`config.mk`:
```
export PLATFORM = asap7
export DESIGN_NAME = trim_sar_cal_flat
export DESIGN_NICKNAME = d
export VERILOG_FILES = /design/src/rtl/trim_sar_cal_if.sv /design/src/rtl/trim_sar_cal.sv /design/src/flat_wrapper.sv
export SDC_FILE = /design/constraint.sdc
export NUM_CORES = 1
export LEC_CHECK = 0
export ABC_AREA = 1
export BUFFER_PORTS_ARGS = -buffer_cell BUFx2_ASAP7_75t_R
export CELL_PAD_IN_SITES_DETAIL_PLACEMENT = 1
export CELL_PAD_IN_SITES_GLOBAL_PLACEMENT = 2
export CORE_MARGIN = 1
export CORE_UTILIZATION = 44
export CORNER = BC
export CTS_BUF_LIST = BUFx8_ASAP7_75t_R
export CTS_CLUSTER_SIZE = 20
export DETAILED_ROUTE_END_ITERATION = 16
export PLACE_DENSITY = 0.9
export SYNTH_ARGS = -nofsm -noshare
export SYNTH_HDL_FRONTEND = slang
export SYNTH_SLANG_ARGS = --single-unit
```
`constraint.sdc`:
```
# times in ps, capacitances in fF
create_clock -name clk -period 450 [get_ports clk]
set_input_delay 45 -clock clk [delete_from_list [all_inputs] [get_ports clk]]
set_output_delay 45 -clock clk [all_outputs]
set_load 1 [all_outputs]
```
`src/rtl/trim_sar_cal_if.sv`:
```
`default_nettype none
// ============================================================================
// Module      : trim_sar_cal_if
// Description : Control, comparator and trim bundle between the SAR trim
//               calibration controller and its surroundings.
// Revision    : 1.0 - initial release
// ============================================================================
interface trim_sar_cal_if #(
    parameter int TRIM_W = 5
);
    logic              start;
    logic              abort;
    logic              comp_out;
    logic              trim_ovr_en;
    logic [TRIM_W-1:0] trim_ovr;
    logic              div_en;
    logic              comp_en;
    logic [TRIM_W-1:0] trim;
    logic              busy;
    logic              done;

    // Environment side: requests, comparator decision and override in.
    modport master (
        output start, abort, comp_out, trim_ovr_en, trim_ovr,
        input  div_en, comp_en, trim, busy, done
    );

    // Controller side.
    modport slave (
        input  start, abort, comp_out, trim_ovr_en, trim_ovr,
        output div_en, comp_en, trim, busy, done
    );
endinterface
`default_nettype wire

```
`src/rtl/trim_sar_cal.sv`:
```
`default_nettype none
// ============================================================================
// Module      : trim_sar_cal
// Description : Successive-approximation calibration of the resistor-divider
//               trim code. Enables divider and comparator, then walks the
//               code MSB-first, settling after every trial and majority-voting
//               the synchronized comparator decision.
// Revision    : 1.0 - initial release
// ============================================================================
module trim_sar_cal #(
    parameter int                 TRIM_W      = 5,
    parameter logic [TRIM_W-1:0]  TRIM_DEF    = 5'b10000,
    parameter int                 SETTLE_CYC  = 16,
    parameter int                 SYNC_STAGES = 2,
    parameter int                 NSAMP       = 3,
    parameter logic               KEEP_VAL    = 1'b1
) (
    input  logic          clk,
    input  logic          rst,
    trim_sar_cal_if.slave bus
);

    localparam int                BW        = (TRIM_W > 1) ? $clog2(TRIM_W) : 1;
    localparam logic [BW-1:0]     TOP_IDX   = BW'(TRIM_W - 1);
    localparam logic [7:0]        SETTLE_LD = 8'(SETTLE_CYC);
    localparam logic [7:0]        NSAMP_LD  = 8'(NSAMP);
    localparam logic [2:0]        VOTE_MAX  = 3'(NSAMP);
    localparam logic [2:0]        VOTE_THR  = 3'((NSAMP + 1) / 2);
    localparam logic [TRIM_W-1:0] ONE       = {{(TRIM_W-1){1'b0}}, 1'b1};

    typedef enum logic [2:0] {
        S_IDLE    = 3'd0,
        S_ENABLE  = 3'd1,
        S_SET_BIT = 3'd2,
        S_SETTLE  = 3'd3,
        S_SAMPLE  = 3'd4,
        S_DECIDE  = 3'd5,
        S_DONE    = 3'd6
    } state_t;

    state_t              r_state, w_state_nxt;
    logic [7:0]          r_cnt, w_cnt_nxt;
    logic [BW-1:0]       r_bit, w_bit_nxt;
    logic [2:0]          r_votes, w_votes_nxt;
    logic [TRIM_W-1:0]   r_trim, w_trim_nxt;
    logic                r_busy, w_busy_nxt;
    logic                r_done, w_done_nxt;
    logic                r_div_en, w_div_en_nxt;
    logic                r_comp_en, w_comp_en_nxt;
    logic [SYNC_STAGES-1:0] r_sync;
    logic                w_cs;
    logic [TRIM_W-1:0]   w_bit_mask;

    assign w_cs       = r_sync[SYNC_STAGES-1];
    assign w_bit_mask = ONE << r_bit;

    // Bring the asynchronous comparator decision into the clk domain.
    always_ff @(posedge clk or posedge rst) begin
        if (rst) begin
            r_sync <= '0;
        end else begin
            r_sync <= {r_sync[SYNC_STAGES-2:0], bus.comp_out};
        end
    end

    // State and datapath registers; reset discards any partial code.
    always_ff @(posedge clk or posedge rst) begin
        if (rst) begin
            r_state   <= S_IDLE;
            r_cnt     <= '0;
            r_bit     <= '0;
            r_votes   <= '0;
            r_trim    <= TRIM_DEF;
            r_busy    <= 1'b0;
            r_done    <= 1'b0;
            r_div_en  <= 1'b0;
            r_comp_en <= 1'b0;
        end else begin
            r_state   <= w_state_nxt;
            r_cnt     <= w_cnt_nxt;
            r_bit     <= w_bit_nxt;
            r_votes   <= w_votes_nxt;
            r_trim    <= w_trim_nxt;
            r_busy    <= w_busy_nxt;
            r_done    <= w_done_nxt;
            r_div_en  <= w_div_en_nxt;
            r_comp_en <= w_comp_en_nxt;
        end
    end

    // Next-state and next-output logic; abort outranks everything else.
    always_comb begin
        w_state_nxt   = r_state;
        w_cnt_nxt     = r_cnt;
        w_bit_nxt     = r_bit;
        w_votes_nxt   = r_votes;
        w_trim_nxt    = r_trim;
        w_busy_nxt    = r_busy;
        w_done_nxt    = r_done;
        w_div_en_nxt  = r_div_en;
        w_comp_en_nxt = r_comp_en;

        if (bus.abort) begin
            // In IDLE an abort simply suppresses a simultaneous start.
            if (r_state != S_IDLE) begin
                w_state_nxt   = S_IDLE;
                w_trim_nxt    = TRIM_DEF;
                w_busy_nxt    = 1'b0;
                w_done_nxt    = 1'b0;
                w_div_en_nxt  = 1'b0;
                w_comp_en_nxt = 1'b0;
            end
        end else begin
            case (r_state)
                S_IDLE, S_DONE: begin
                    if (bus.start) begin
                        w_state_nxt   = S_ENABLE;
                        w_trim_nxt    = '0;
                        w_busy_nxt    = 1'b1;
                        w_done_nxt    = 1'b0;
                        w_div_en_nxt  = 1'b1;
                        w_comp_en_nxt = 1'b1;
                        w_bit_nxt     = TOP_IDX;
                        w_cnt_nxt     = SETTLE_LD;
                    end
                end
                S_ENABLE: begin
                    w_cnt_nxt = r_cnt - 8'd1;
                    if (r_cnt == 8'd1) begin
                        w_state_nxt = S_SET_BIT;
                    end
                end
                S_SET_BIT: begin
                    w_trim_nxt  = r_trim | w_bit_mask;
                    w_cnt_nxt   = SETTLE_LD;
                    w_state_nxt = S_SETTLE;
                end
                S_SETTLE: begin
                    w_cnt_nxt = r_cnt - 8'd1;
                    if (r_cnt == 8'd1) begin
                        w_votes_nxt = '0;
                        w_cnt_nxt   = NSAMP_LD;
                        w_state_nxt = S_SAMPLE;
                    end
                end
                S_SAMPLE: begin
                    if ((w_cs == KEEP_VAL) && (r_votes < VOTE_MAX)) begin
                        w_votes_nxt = r_votes + 3'd1;
                    end
                    w_cnt_nxt = r_cnt - 8'd1;
                    if (r_cnt == 8'd1) begin
                        w_state_nxt = S_DECIDE;
                    end
                end
                S_DECIDE: begin
                    if (r_votes < VOTE_THR) begin
                        w_trim_nxt = r_trim & ~w_bit_mask;
                    end
                    if (r_bit == '0) begin
                        w_state_nxt   = S_DONE;
                        w_busy_nxt    = 1'b0;
                        w_done_nxt    = 1'b1;
                        w_comp_en_nxt = 1'b0;
                    end else begin
                        w_bit_nxt   = r_bit - 1'b1;
                        w_state_nxt = S_SET_BIT;
                    end
                end
                default: begin
                    w_state_nxt = S_IDLE;
                end
            endcase
        end
    end

    // The override only steers the output mux, never the calibration itself.
    assign bus.trim    = bus.trim_ovr_en ? bus.trim_ovr : r_trim;
    assign bus.busy    = r_busy;
    assign bus.done    = r_done;
    assign bus.div_en  = r_div_en;
    assign bus.comp_en = r_comp_en;

endmodule
`default_nettype wire
```
`src/flat_wrapper.sv`:
```
// flat-port wrapper written by rule: the top's interface ports become plain ports
module trim_sar_cal_flat 
#(
    parameter int                 TRIM_W      = 5,
    parameter logic [TRIM_W-1:0]  TRIM_DEF    = 5'b10000,
    parameter int                 SETTLE_CYC  = 16,
    parameter int                 SYNC_STAGES = 2,
    parameter int                 NSAMP       = 3,
    parameter logic               KEEP_VAL    = 1'b1
)
  (clk, rst, bus_start, bus_abort, bus_comp_out, bus_trim_ovr_en, bus_trim_ovr, bus_div_en, bus_comp_en, bus_trim, bus_busy, bus_done);
  trim_sar_cal_if #(.TRIM_W(TRIM_W)) bus_i ();
  input  logic clk;
  input  logic rst;
  input wire logic [$bits(bus_i.start)-1:0] bus_start;
  input wire logic [$bits(bus_i.abort)-1:0] bus_abort;
  input wire logic [$bits(bus_i.comp_out)-1:0] bus_comp_out;
  input wire logic [$bits(bus_i.trim_ovr_en)-1:0] bus_trim_ovr_en;
  input wire logic [$bits(bus_i.trim_ovr)-1:0] bus_trim_ovr;
  output wire logic [$bits(bus_i.div_en)-1:0] bus_div_en;
  output wire logic [$bits(bus_i.comp_en)-1:0] bus_comp_en;
  output wire logic [$bits(bus_i.trim)-1:0] bus_trim;
  output wire logic [$bits(bus_i.busy)-1:0] bus_busy;
  output wire logic [$bits(bus_i.done)-1:0] bus_done;
  assign bus_i.start = bus_start;
  assign bus_i.abort = bus_abort;
  assign bus_i.comp_out = bus_comp_out;
  assign bus_i.trim_ovr_en = bus_trim_ovr_en;
  assign bus_i.trim_ovr = bus_trim_ovr;
  assign bus_div_en = bus_i.div_en;
  assign bus_comp_en = bus_i.comp_en;
  assign bus_trim = bus_i.trim;
  assign bus_busy = bus_i.busy;
  assign bus_done = bus_i.done;
  trim_sar_cal #(.TRIM_W(TRIM_W), .TRIM_DEF(TRIM_DEF), .SETTLE_CYC(SETTLE_CYC), .SYNC_STAGES(SYNC_STAGES), .NSAMP(NSAMP), .KEEP_VAL(KEEP_VAL)) u_core (.clk(clk), .rst(rst), .bus(bus_i));
endmodule
```
==> results of run 1 <==
-- state kept, by name, indices dropped and copies added (netlist names) --
register	count
u_core.r_trim	5
u_core.bus.done	1
u_core.bus.busy	1
u_core.r_state	3
u_core.r_sync	2
u_core.r_bit	3
u_core.r_votes	3
u_core.r_cnt	8
u_core.bus.div_en	1
-- path summary, 6_finish.rpt --
kind	startpoint	to	cells after the start
worst max-delay path	u_core.r_state[0]	u_core.r_state[1]	7
worst min-delay path	bus_comp_out	u_core.r_sync[0]	1
worst max register to register	u_core.r_state[0]	u_core.r_state[1]	7
worst min register to register	u_core.r_sync[0]	u_core.r_sync[1]	1
max in group asynchronous	rst	u_core.r_trim[4]	2
min in group asynchronous	rst	u_core.r_bit[0]	2
-- logic make-up after synthesis --
logic type	share of synthesized area
compound gates	0.265
other cells	0.00133
flops	0.312
xor+xnor	0.0293
buf+inv	0.0994
simple gates	0.293
-- final cells by class --
class,count,share of cell area
clock buffer,3,0.0144
clock inverter,1,0.00120
timing repair buffer,19,0.0381
tie,27,0.0325
sequential,27,0.282
tap,62,0.0497
multi-input combinational,181,0.531
inverter,39,0.0513
-- stage by stage --
| stage | hold slack [ps] | setup WS, ps | std cells | total power [W] |
|---|---|---|---|---|
| after floorplan | 30.8 | 270 | 284 | 0.000546 |
| after global placement | 31.2 | 221 | 355 | 0.000559 |
| after detailed placement | 31.3 | 221 | 355 | 0.000562 |
| after CTS | 6.78 | 218 | 359 | 0.000623 |
| after global routing | 6.32 | 210 | 359 | 0.000646 |
| final | 7.20 | 216 | 359 | 0.000618 |
-- layer usage --
layer | global-route usage | wire length [microns]
M4 | 0.0148 | 34
M3 | 0.128 | 268
M2 | 0.166 | 249
M6 | 0 | 0
M7 | 0 | 0
M5 | 0.0120 | 6
-- power by group through the flow --
stage	registers, W	logic, W	clock network, W
after floorplan	0.000141	0.000404	0
after global placement	0.000164	0.000395	0
after detailed placement	0.000165	0.000397	0
after CTS	0.000163	0.000398	0.0000616
after global routing	0.000165	0.000418	0.0000626
final	0.000163	0.000395	0.0000601
-- cells in the mapped netlist (3+ instances only) --
cell	count
NOR2x2	5
BUFx12f	3
DFFASRHQNx1	27
AND2x2	4
OAI21x1	44
AND3x1	4
AO21x1	9
XOR2x2	4
INVx2	3
OA21x2	9
NAND3x1	4
NOR2x1	28
BUFx2	4
AOI21x1	16
NAND2x1	42
INVx1	34
NAND2x2	6
==> impl_metrics.json, run 1 <==
{
  "yosysUniqueCellTypes": 26,
  "io_pins": 20,
  "yosysSeqAreaShare": 0.312,
  "avgSynthCellArea_sq_um": 0.127,
  "num_antenna_cells": 0,
  "grt-ovfl-total": 0,
  "vias": 2123,
  "cts_sinks": 27,
  "grt_max_degree": 28,
  "drv_slew": 0,
  "initial_core_util": 0.457,
  "required_ps": 472,
  "min_path_type": "in -> reg",
  "postCtsSetupRepairBufs": 0,
  "wl_microns": 558,
  "ant_nets": 0,
  "clkLatencyLatePin_ps": 36,
  "path_buf_inv": 0,
  "firstDrtPassIters": 2,
  "multi_input_area_sq_um": 19.3,
  "core-area_sq_um": 71.9,
  "path_cells": "NAND2x2 > OAI21x1 > NAND2x2 > NOR2x2 > NOR2x2 > NAND2x1 > NAND2x1",
  "slowest_delay_ps": 81,
  "via_per_inst": 5.91,
  "yosysTopAreaCellShare": 0.312,
  "grtUsageTotal": 0.0662,
  "finalCriticalPeriod_ps": 234,
  "cts_root_buffer": "BUFx8",
  "cts_made_buffers": 3,
  "pwr-share-seq": 0.263,
  "switchingPower_w": 0.000331,
  "ys.flop_type": "DFFASRHQNx1",
  "layout_commonest_cell": "OAI21x1",
  "ys_seq_elements": 27,
  "clockBufferDepth": 2,
  "fin_util": 0.506,
  "irDropWorstVdd_uv": 3410,
  "grt_pass1_wl_microns": 978,
  "swShare": 0.536,
  "status": "finished, final reports clean",
  "cts_tree": "done",
  "cp_top_family": "simple AND/OR/NAND/NOR gates",
  "post-route-period-util": 0.520,
  "area_growth_pct": 10.7,
  "htreeDepth": 1,
  "synth-warning-count": 1,
  "path_max_fanout": 10,
  "final.setup_skew_ps": 2.10,
  "drive_gt1_frac": 0.195,
  "cp.arrival_ps": 256,
  "synthArstFlopShare": 1.00,
  "die_x_microns": 10.6,
  "fin_nets": 309,
  "first_global_vias": 2129,
  "syn_inst": 258,
  "synth_area_sq_um": 32.8,
  "yosys-top-cells-area": "DFFASRHQNx1 31%, OAI21x1 16%, NAND2x1 11%",
  "r2r_setup_slack_ps": 216,
  "drc": 0,
  "path_class": "reg -> reg",
  "portBuffers": 19,
  "leakage_nw": 18.1,
  "p_per_area_mw_per_mm2": 17000,
  "cts-hold-fix-buffers": 0,
  "rsz0062_at_grt": "no",
  "cts_resized": 0,
  "yosys.area.top_type": "DFFASRHQNx1",
  "place.gp.congestion": 0.558,
  "clkTransAtPathRegs_ps": 15,
  "cp_slowest_cell": "DFFASRHQNx1",
  "die_y_microns": 10.6,
  "wl_per_cell_microns": 1.55,
  "setup_tns_ps": 0,
  "final_cell_mix": "44 x OAI21x1, 42 x NAND2x1, 35 x INVx1",
  "drtIter0Drc": 44,
  "dpl_cell_area_sq_um": 35.8,
  "regArea_sq_um": 10.2,
  "n_fill_cell": 538,
  "p_int_w": 0.000287,
  "end_kind": "register",
  "post-route-cell-area_sq_um": 36.3,
  "tightest_slew_ps": 177,
  "rows": 31,
  "combPwrFrac": 0.640,
  "hold_violations": 0,
  "clock.fmax_mhz": 4270,
  "cap_viol_max_count": 0,
  "dp_hpwl_microns": 444,
  "setup_viol": 0,
  "cp-start-kind": "register",
  "slew_headroom": 0.447,
  "power.share.clock": 0.097,
  "dieArea_sq_um": 113
}
Note: power is estimated with default switching activity, not from simulation.
==> run 2: changes to the inputs <==
- CORE_UTILIZATION: 44 -> 37
- PLACE_DENSITY: 0.9 -> 0.81
- clock period: 450 -> 190 ps (I/O delays scaled with it)
==> run 2 against run 1 <==
Compared with the run above:
- critical path depth up 1
- routed wire length is 2.7% higher
- hold slack got worse by 7.4 ps
- register-to-register slack worse by 210 ps
- core utilization down 5.3 points
- setup slack worse by 210 ps
- cell count up 8.9%
- clock skew increased by 0.44 ps
- die area increased by 15%
- via count rose by 4.1%
- critical endpoint is now u_core.r_trim[1]
- the flow now finishes with violations (hold timing)
- non-clock buffer count is 26 higher
==> impl_metrics.json, run 2 (synthesis results as in run 1) <==
{
  "wl_per_cell_microns": 1.47,
  "irDropWorstVdd_uv": 10900,
  "grt-ovfl-total": 0,
  "layout_commonest_cell": "OAI21x1",
  "largest_register_ffs": 8,
  "slew_headroom": 0.738,
  "cap_viol_max_count": 0,
  "wl_m3_microns": 294,
  "clock.fmax_mhz": 5460,
  "hold_slack_ps": -0.184,
  "top_register": "u_core.r_cnt",
  "htreeDepth": 1,
  "area_growth_pct": 18.9,
  "place.gp.congestion": 0.541,
  "cts_tree": "done",
  "min_path_type": "in -> async",
  "cp-start-kind": "register",
  "final_cell_mix": "44 x OAI21x1, 42 x NAND2x1, 35 x INVx1",
  "rsz0062_at_grt": "no",
  "ant_nets": 0,
  "wl_m2_microns": 252,
  "dieArea_sq_um": 130,
  "violations": "hold timing",
  "slowest_delay_ps": 46,
  "switchingPower_w": 0.000813,
  "drive_gt1_frac": 0.263,
  "path_class": "reg -> reg",
  "combPwrFrac": 0.709,
  "die_y_microns": 11.4,
  "clkTransAtPathRegs_ps": 15,
  "initial_core_util": 0.381,
  "crit_cells": 8,
  "portBuffers": 19,
  "final.setup_skew_ps": 2.54,
  "swShare": 0.506,
  "largest_registers": "u_core.r_cnt (8), u_core.r_trim (5)",
  "hold_violations": 1,
  "pwr-share-seq": 0.203,
  "crit_path_frequent_cell": "OAI21x1",
  "cts_sinks": 27,
  "path_cells": "BUFx6f > NAND2x2 > OAI21x1 > NAND2x2 > NOR2x2 > BUFx6f > OAI21x1 > OAI21x1",
  "tightest_slew_ps": 83.7,
  "cts_made_buffers": 3,
  "n_fill_cell": 611,
  "core-area_sq_um": 86.3,
  "firstDrtPassIters": 2,
  "grtUsageTotal": 0.0563,
  "cp.arrival_ps": 215,
  "wl_m4_microns": 18,
  "end_kind": "register",
  "die_x_microns": 11.4,
  "p_per_area_mw_per_mm2": 41100,
  "fin_nets": 335,
  "path_buf_inv": 2,
  "post-route-period-util": 0.964,
  "cts_root_buffer": "BUFx8",
  "first_global_vias": 2201,
  "grt_pass1_wl_microns": 1000,
  "leakage_nw": 20.6,
  "rr_worst_depth": 8,
  "cp_top_family": "simple AND/OR/NAND/NOR gates",
  "via_per_inst": 5.65,
  "cp_slowest_cell": "DFFASRHQNx1",
  "finalCriticalPeriod_ps": 183,
  "status": "finished with violations",
  "io_pins": 20,
  "grt_max_degree": 15,
  "rows": 34,
  "num_antenna_cells": 0,
  "p_int_w": 0.000792,
  "required_ps": 221,
  "vias": 2210,
  "clkLatencyLatePin_ps": 36,
  "drtIter0Drc": 44,
  "setup_viol": 0,
  "setup_tns_ps": 0,
  "drv_slew": 0,
  "wl_microns": 573,
  "path_max_fanout": 8,
  "dp_hpwl_microns": 490,
  "clockBufferDepth": 2,
  "power.share.clock": 0.089,
  "drc": 0
}
run 2: cell count changes in the layout (fill, tap and decap cells not counted), sizes merged:
cell,before,now
BUF,22,48
run 2: final cells by class:
class / instances / area, sq um / area share
multi-input cells: 181 / 19.4 / 0.496
flip-flops and latches: 27 / 10.2 / 0.262
repair buffers: 45 / 3.86 / 0.0989
well taps: 68 / 1.98 / 0.0508
inverters: 39 / 1.87 / 0.0478
tie cells: 27 / 1.18 / 0.0302
clock buffers: 3 / 0.525 / 0.0134
clock inverters: 1 / 0.0437 / 0.00112
run 2: per-layer routing:
metal,share of wire,GRT usage,up-vias
M2,0.44,0.132,1244
M1,-,-,916
M6,0,0,0
M5,0.012,0.00933,0
M4,0.031,0.00962,5
M3,0.51,0.120,45
M7,0,0,-
run 2: final timing paths:
kind | slack [ps] | end | startpoint
max | 7 | u_core.r_trim[1] | u_core.r_state[0]
min | -0.2 | u_core.r_state[2] | rst
max reg2reg | 7 | u_core.r_trim[1] | u_core.r_state[0]
min reg2reg | 31 | u_core.r_sync[1] | u_core.r_sync[0]
max in group asynchronous | 138 | u_core.r_votes[1] | rst
min in group clk | 4 | u_core.r_sync[0] | bus_comp_out
run 2: per-stage QoR:
stage / power (W) / std cells / utilization / instance area [sq um] / setup slack, ps
final: 0.00160 / 391 / 0.453 / 39.1 / 6.89
after floorplan: 0.00129 / 284 / - / 34.0 / 10.3
after CTS: 0.00162 / 391 / 0.452 / 39.0 / 5.97
after global placement: 0.00146 / 385 / 0.444 / 38.3 / 10.6
after detailed placement: 0.00147 / 385 / 0.444 / 38.3 / 7.41
after global routing: 0.00168 / 391 / 0.453 / 39.1 / 0.892
run 2: power groups by stage:
stage	registers (W)	clock network, W	logic, W
global placement	0.000331	0	0.00113
finish	0.000325	0.000142	0.00114
detailed placement	0.000331	0	0.00114
floorplan	0.000335	0	0.000958
global route	0.000330	0.000149	0.00120
CTS	0.000327	0.000145	0.00115
run 2: what timing repair did:
action	in CTS	in global routing
gates resized for setup	0	1
hold buffers	2	0
setup buffers	0	0
hold endpoints to repair	1	0
setup endpoints to repair	0	3
==> run 3: changes to the inputs <==
- PLACE_DENSITY: 0.81 -> 0.82
==> run 3 against run 2 <==
Compared with the run above:
- the flow now finishes without violations
- clock skew fell by 0.45 ps
- critical endpoint is now u_core.r_state[2]
- final area rose by 1.2%
- via count rose by 2.9%
- die area did not move
- combinational power barely moved
- sequential cell count did not move
- clock power rose by 4%
- power rose by 2.7%
- core utilization rose by 0.52 points
- first-iteration DRC count fell by 43%
==> impl_metrics.json, run 3 (synthesis results as in run 1) <==
{
  "status": "finished, final reports clean",
  "swShare": 0.507,
  "num_antenna_cells": 0,
  "n_fill_cell": 597,
  "post-route-period-util": 0.978,
  "dp_hpwl_microns": 508,
  "fin_util": 0.458,
  "wl_m3_microns": 312,
  "path_cells": "BUFx6f > INVx2 > OAI21x1 > NAND2x2 > NOR2x2 > BUFx3 > OAI21x1 > NAND2x1",
  "via_per_inst": 5.74,
  "cts_made_buffers": 3,
  "total_power_w": 0.00165,
  "slew_headroom": 0.769,
  "multi_input_area_sq_um": 19.4,
  "required_ps": 213,
  "core-area_sq_um": 86.3,
  "slowest_delay_ps": 57,
  "tightest_slew_ps": 73.8,
  "final.setup_skew_ps": 2.09,
  "portBuffers": 19,
  "htreeDepth": 1,
  "vias": 2274,
  "first_global_vias": 2225,
  "firstDrtPassIters": 3,
  "cts_sinks": 27,
  "crit_path_frequent_cell": "OAI21x1",
  "irDropWorstVdd_uv": 9170,
  "wl_m2_microns": 262,
  "r2r_start": "u_core.r_state[0]",
  "io_pins": 20,
  "largest_register_ffs": 8,
  "die_x_microns": 11.4,
  "clkTransAtPathRegs_ps": 15,
  "grt_pass1_wl_microns": 1050,
  "final_cell_mix": "44 x OAI21x1, 42 x NAND2x1, 34 x INVx1",
  "layout_commonest_cell": "OAI21x1",
  "cp.arrival_ps": 208,
  "hold_violations": 0,
  "path_class": "reg -> reg",
  "p_per_area_mw_per_mm2": 41700,
  "largest_registers": "u_core.r_cnt (8), u_core.r_trim (5)",
  "cap_viol_max_count": 0,
  "hold_path_depth": 3,
  "switchingPower_w": 0.000835,
  "worstReg2RegEnd": "u_core.r_state[2]",
  "wl_microns": 617,
  "place.gp.congestion": 0.532,
  "drv_slew": 0,
  "dieArea_sq_um": 130,
  "post-route-cell-area_sq_um": 39.5,
  "min_to": "u_core.r_sync[0]",
  "drtIter0Drc": 25,
  "cts_tree": "done",
  "p_int_w": 0.000813,
  "path_max_fanout": 4,
  "dpl_cell_area_sq_um": 38.1,
  "cp-start-kind": "register",
  "cts_root_buffer": "BUFx8",
  "power.share.clock": 0.089,
  "clockBufferDepth": 2,
  "pwr-share-seq": 0.201,
  "cp_top_family": "flip-flops",
  "leakage_nw": 21.1,
  "end_kind": "register",
  "regArea_sq_um": 10.2,
  "finalCriticalPeriod_ps": 186,
  "path_buf_inv": 3,
  "ant_nets": 0,
  "clock.fmax_mhz": 5380,
  "fin_nets": 340,
  "wl_per_cell_microns": 1.56,
  "rsz0062_at_grt": "no",
  "drc": 0,
  "maxUsedRoutingLayer": "M5",
  "wl_m4_microns": 30,
  "grt-ovfl-total": 0,
  "area_growth_pct": 20.3,
  "dpl_worst_slack_ps": -0.522,
  "cp_slowest_cell": "DFFASRHQNx1",
  "rows": 34,
  "drive_gt1_frac": 0.280,
  "setup_viol": 0,
  "grtUsageTotal": 0.0605,
  "min_path_type": "in -> reg",
  "top_register": "u_core.r_cnt",
  "worst_slack_ps": 4.18,
  "hold_slack_ps": 4.79,
  "combPwrFrac": 0.710,
  "grt_max_degree": 18,
  "clkLatencyLatePin_ps": 36,
  "rr_worst_depth": 8,
  "die_y_microns": 11.4,
  "r2r_setup_slack_ps": 4,
  "min_from": "bus_comp_out",
  "initial_core_util": 0.381
}
run 3: cell types whose count changed in the layout (fill, tap and decap cells not counted), sizes merged:
cell  previous run  this run
BUF             48        53
run 3: area by class of cell:
cell class,count,share of cell area
Tie cell,27,0.0299
Inverter,39,0.0472
Timing Repair Buffer,50,0.108
Clock inverter,1,0.00148
Multi-Input combinational cell,181,0.490
Clock buffer,3,0.0133
Tap cell,68,0.0502
Sequential cell,27,0.259
run 3: power groups by stage:
| stage | Clock, W | Combinational, W | Sequential (W) |
|---|---|---|---|
| floorplan | 0 | 0.000958 | 0.000335 |
| finish | 0.000147 | 0.00117 | 0.000330 |
| CTS | 0.000150 | 0.00116 | 0.000337 |
| detailed placement | 0 | 0.00113 | 0.000342 |
| global route | 0.000155 | 0.00122 | 0.000335 |
| global placement | 0 | 0.00112 | 0.000340 |
run 3: worst max path at each step:
stage / cells past startpoint / to / startpoint / slack (ps)
2_1_floorplan: 8 / u_core.r_state[0] / u_core.r_state[0] / 10
3_3_place_gp: 7 / u_core.r_cnt[5] / u_core.r_state[0] / 2
3_5_place_dp: 8 / u_core.r_trim[2] / u_core.r_state[0] / -0.5
4_1_cts: 7 / u_core.r_cnt[5] / u_core.r_state[0] / 0.4
5_1_grt: 7 / u_core.r_state[2] / u_core.r_state[0] / 0.2
6_report: 8 / u_core.r_state[2] / u_core.r_state[0] / 4
run 3: metrics by stage:
step	TNS, ps	instances
after floorplan	0	284
after global placement	0	384
after detailed placement	-0.967	384
after CTS	0	394
final	0	396
after global routing	0	396
run 3: timing repair:
item	4_1_cts	5_1_grt
pin swaps	2	0
setup buffers	3	2
endpoints found under the setup margin	8	14
hold endpoints to repair	10	0
gates resized for setup	1	1
hold buffers	3	0
run 3: routing by layer:
metal,vias to the layer above,track usage
M7,-,0
M6,0,0
M5,0,0.0131
M4,11,0.0114
M3,68,0.125
M2,1269,0.142
M1,926,-
run 3: worst reg2reg max path: cells and delay by family, from the launching register on:
kind,cells,stage delay [ps]
DFF,1,57
buffers and inverters,3,49
and+or+nand+nor,3,41
AOI/OAI and AO/OA,2,26
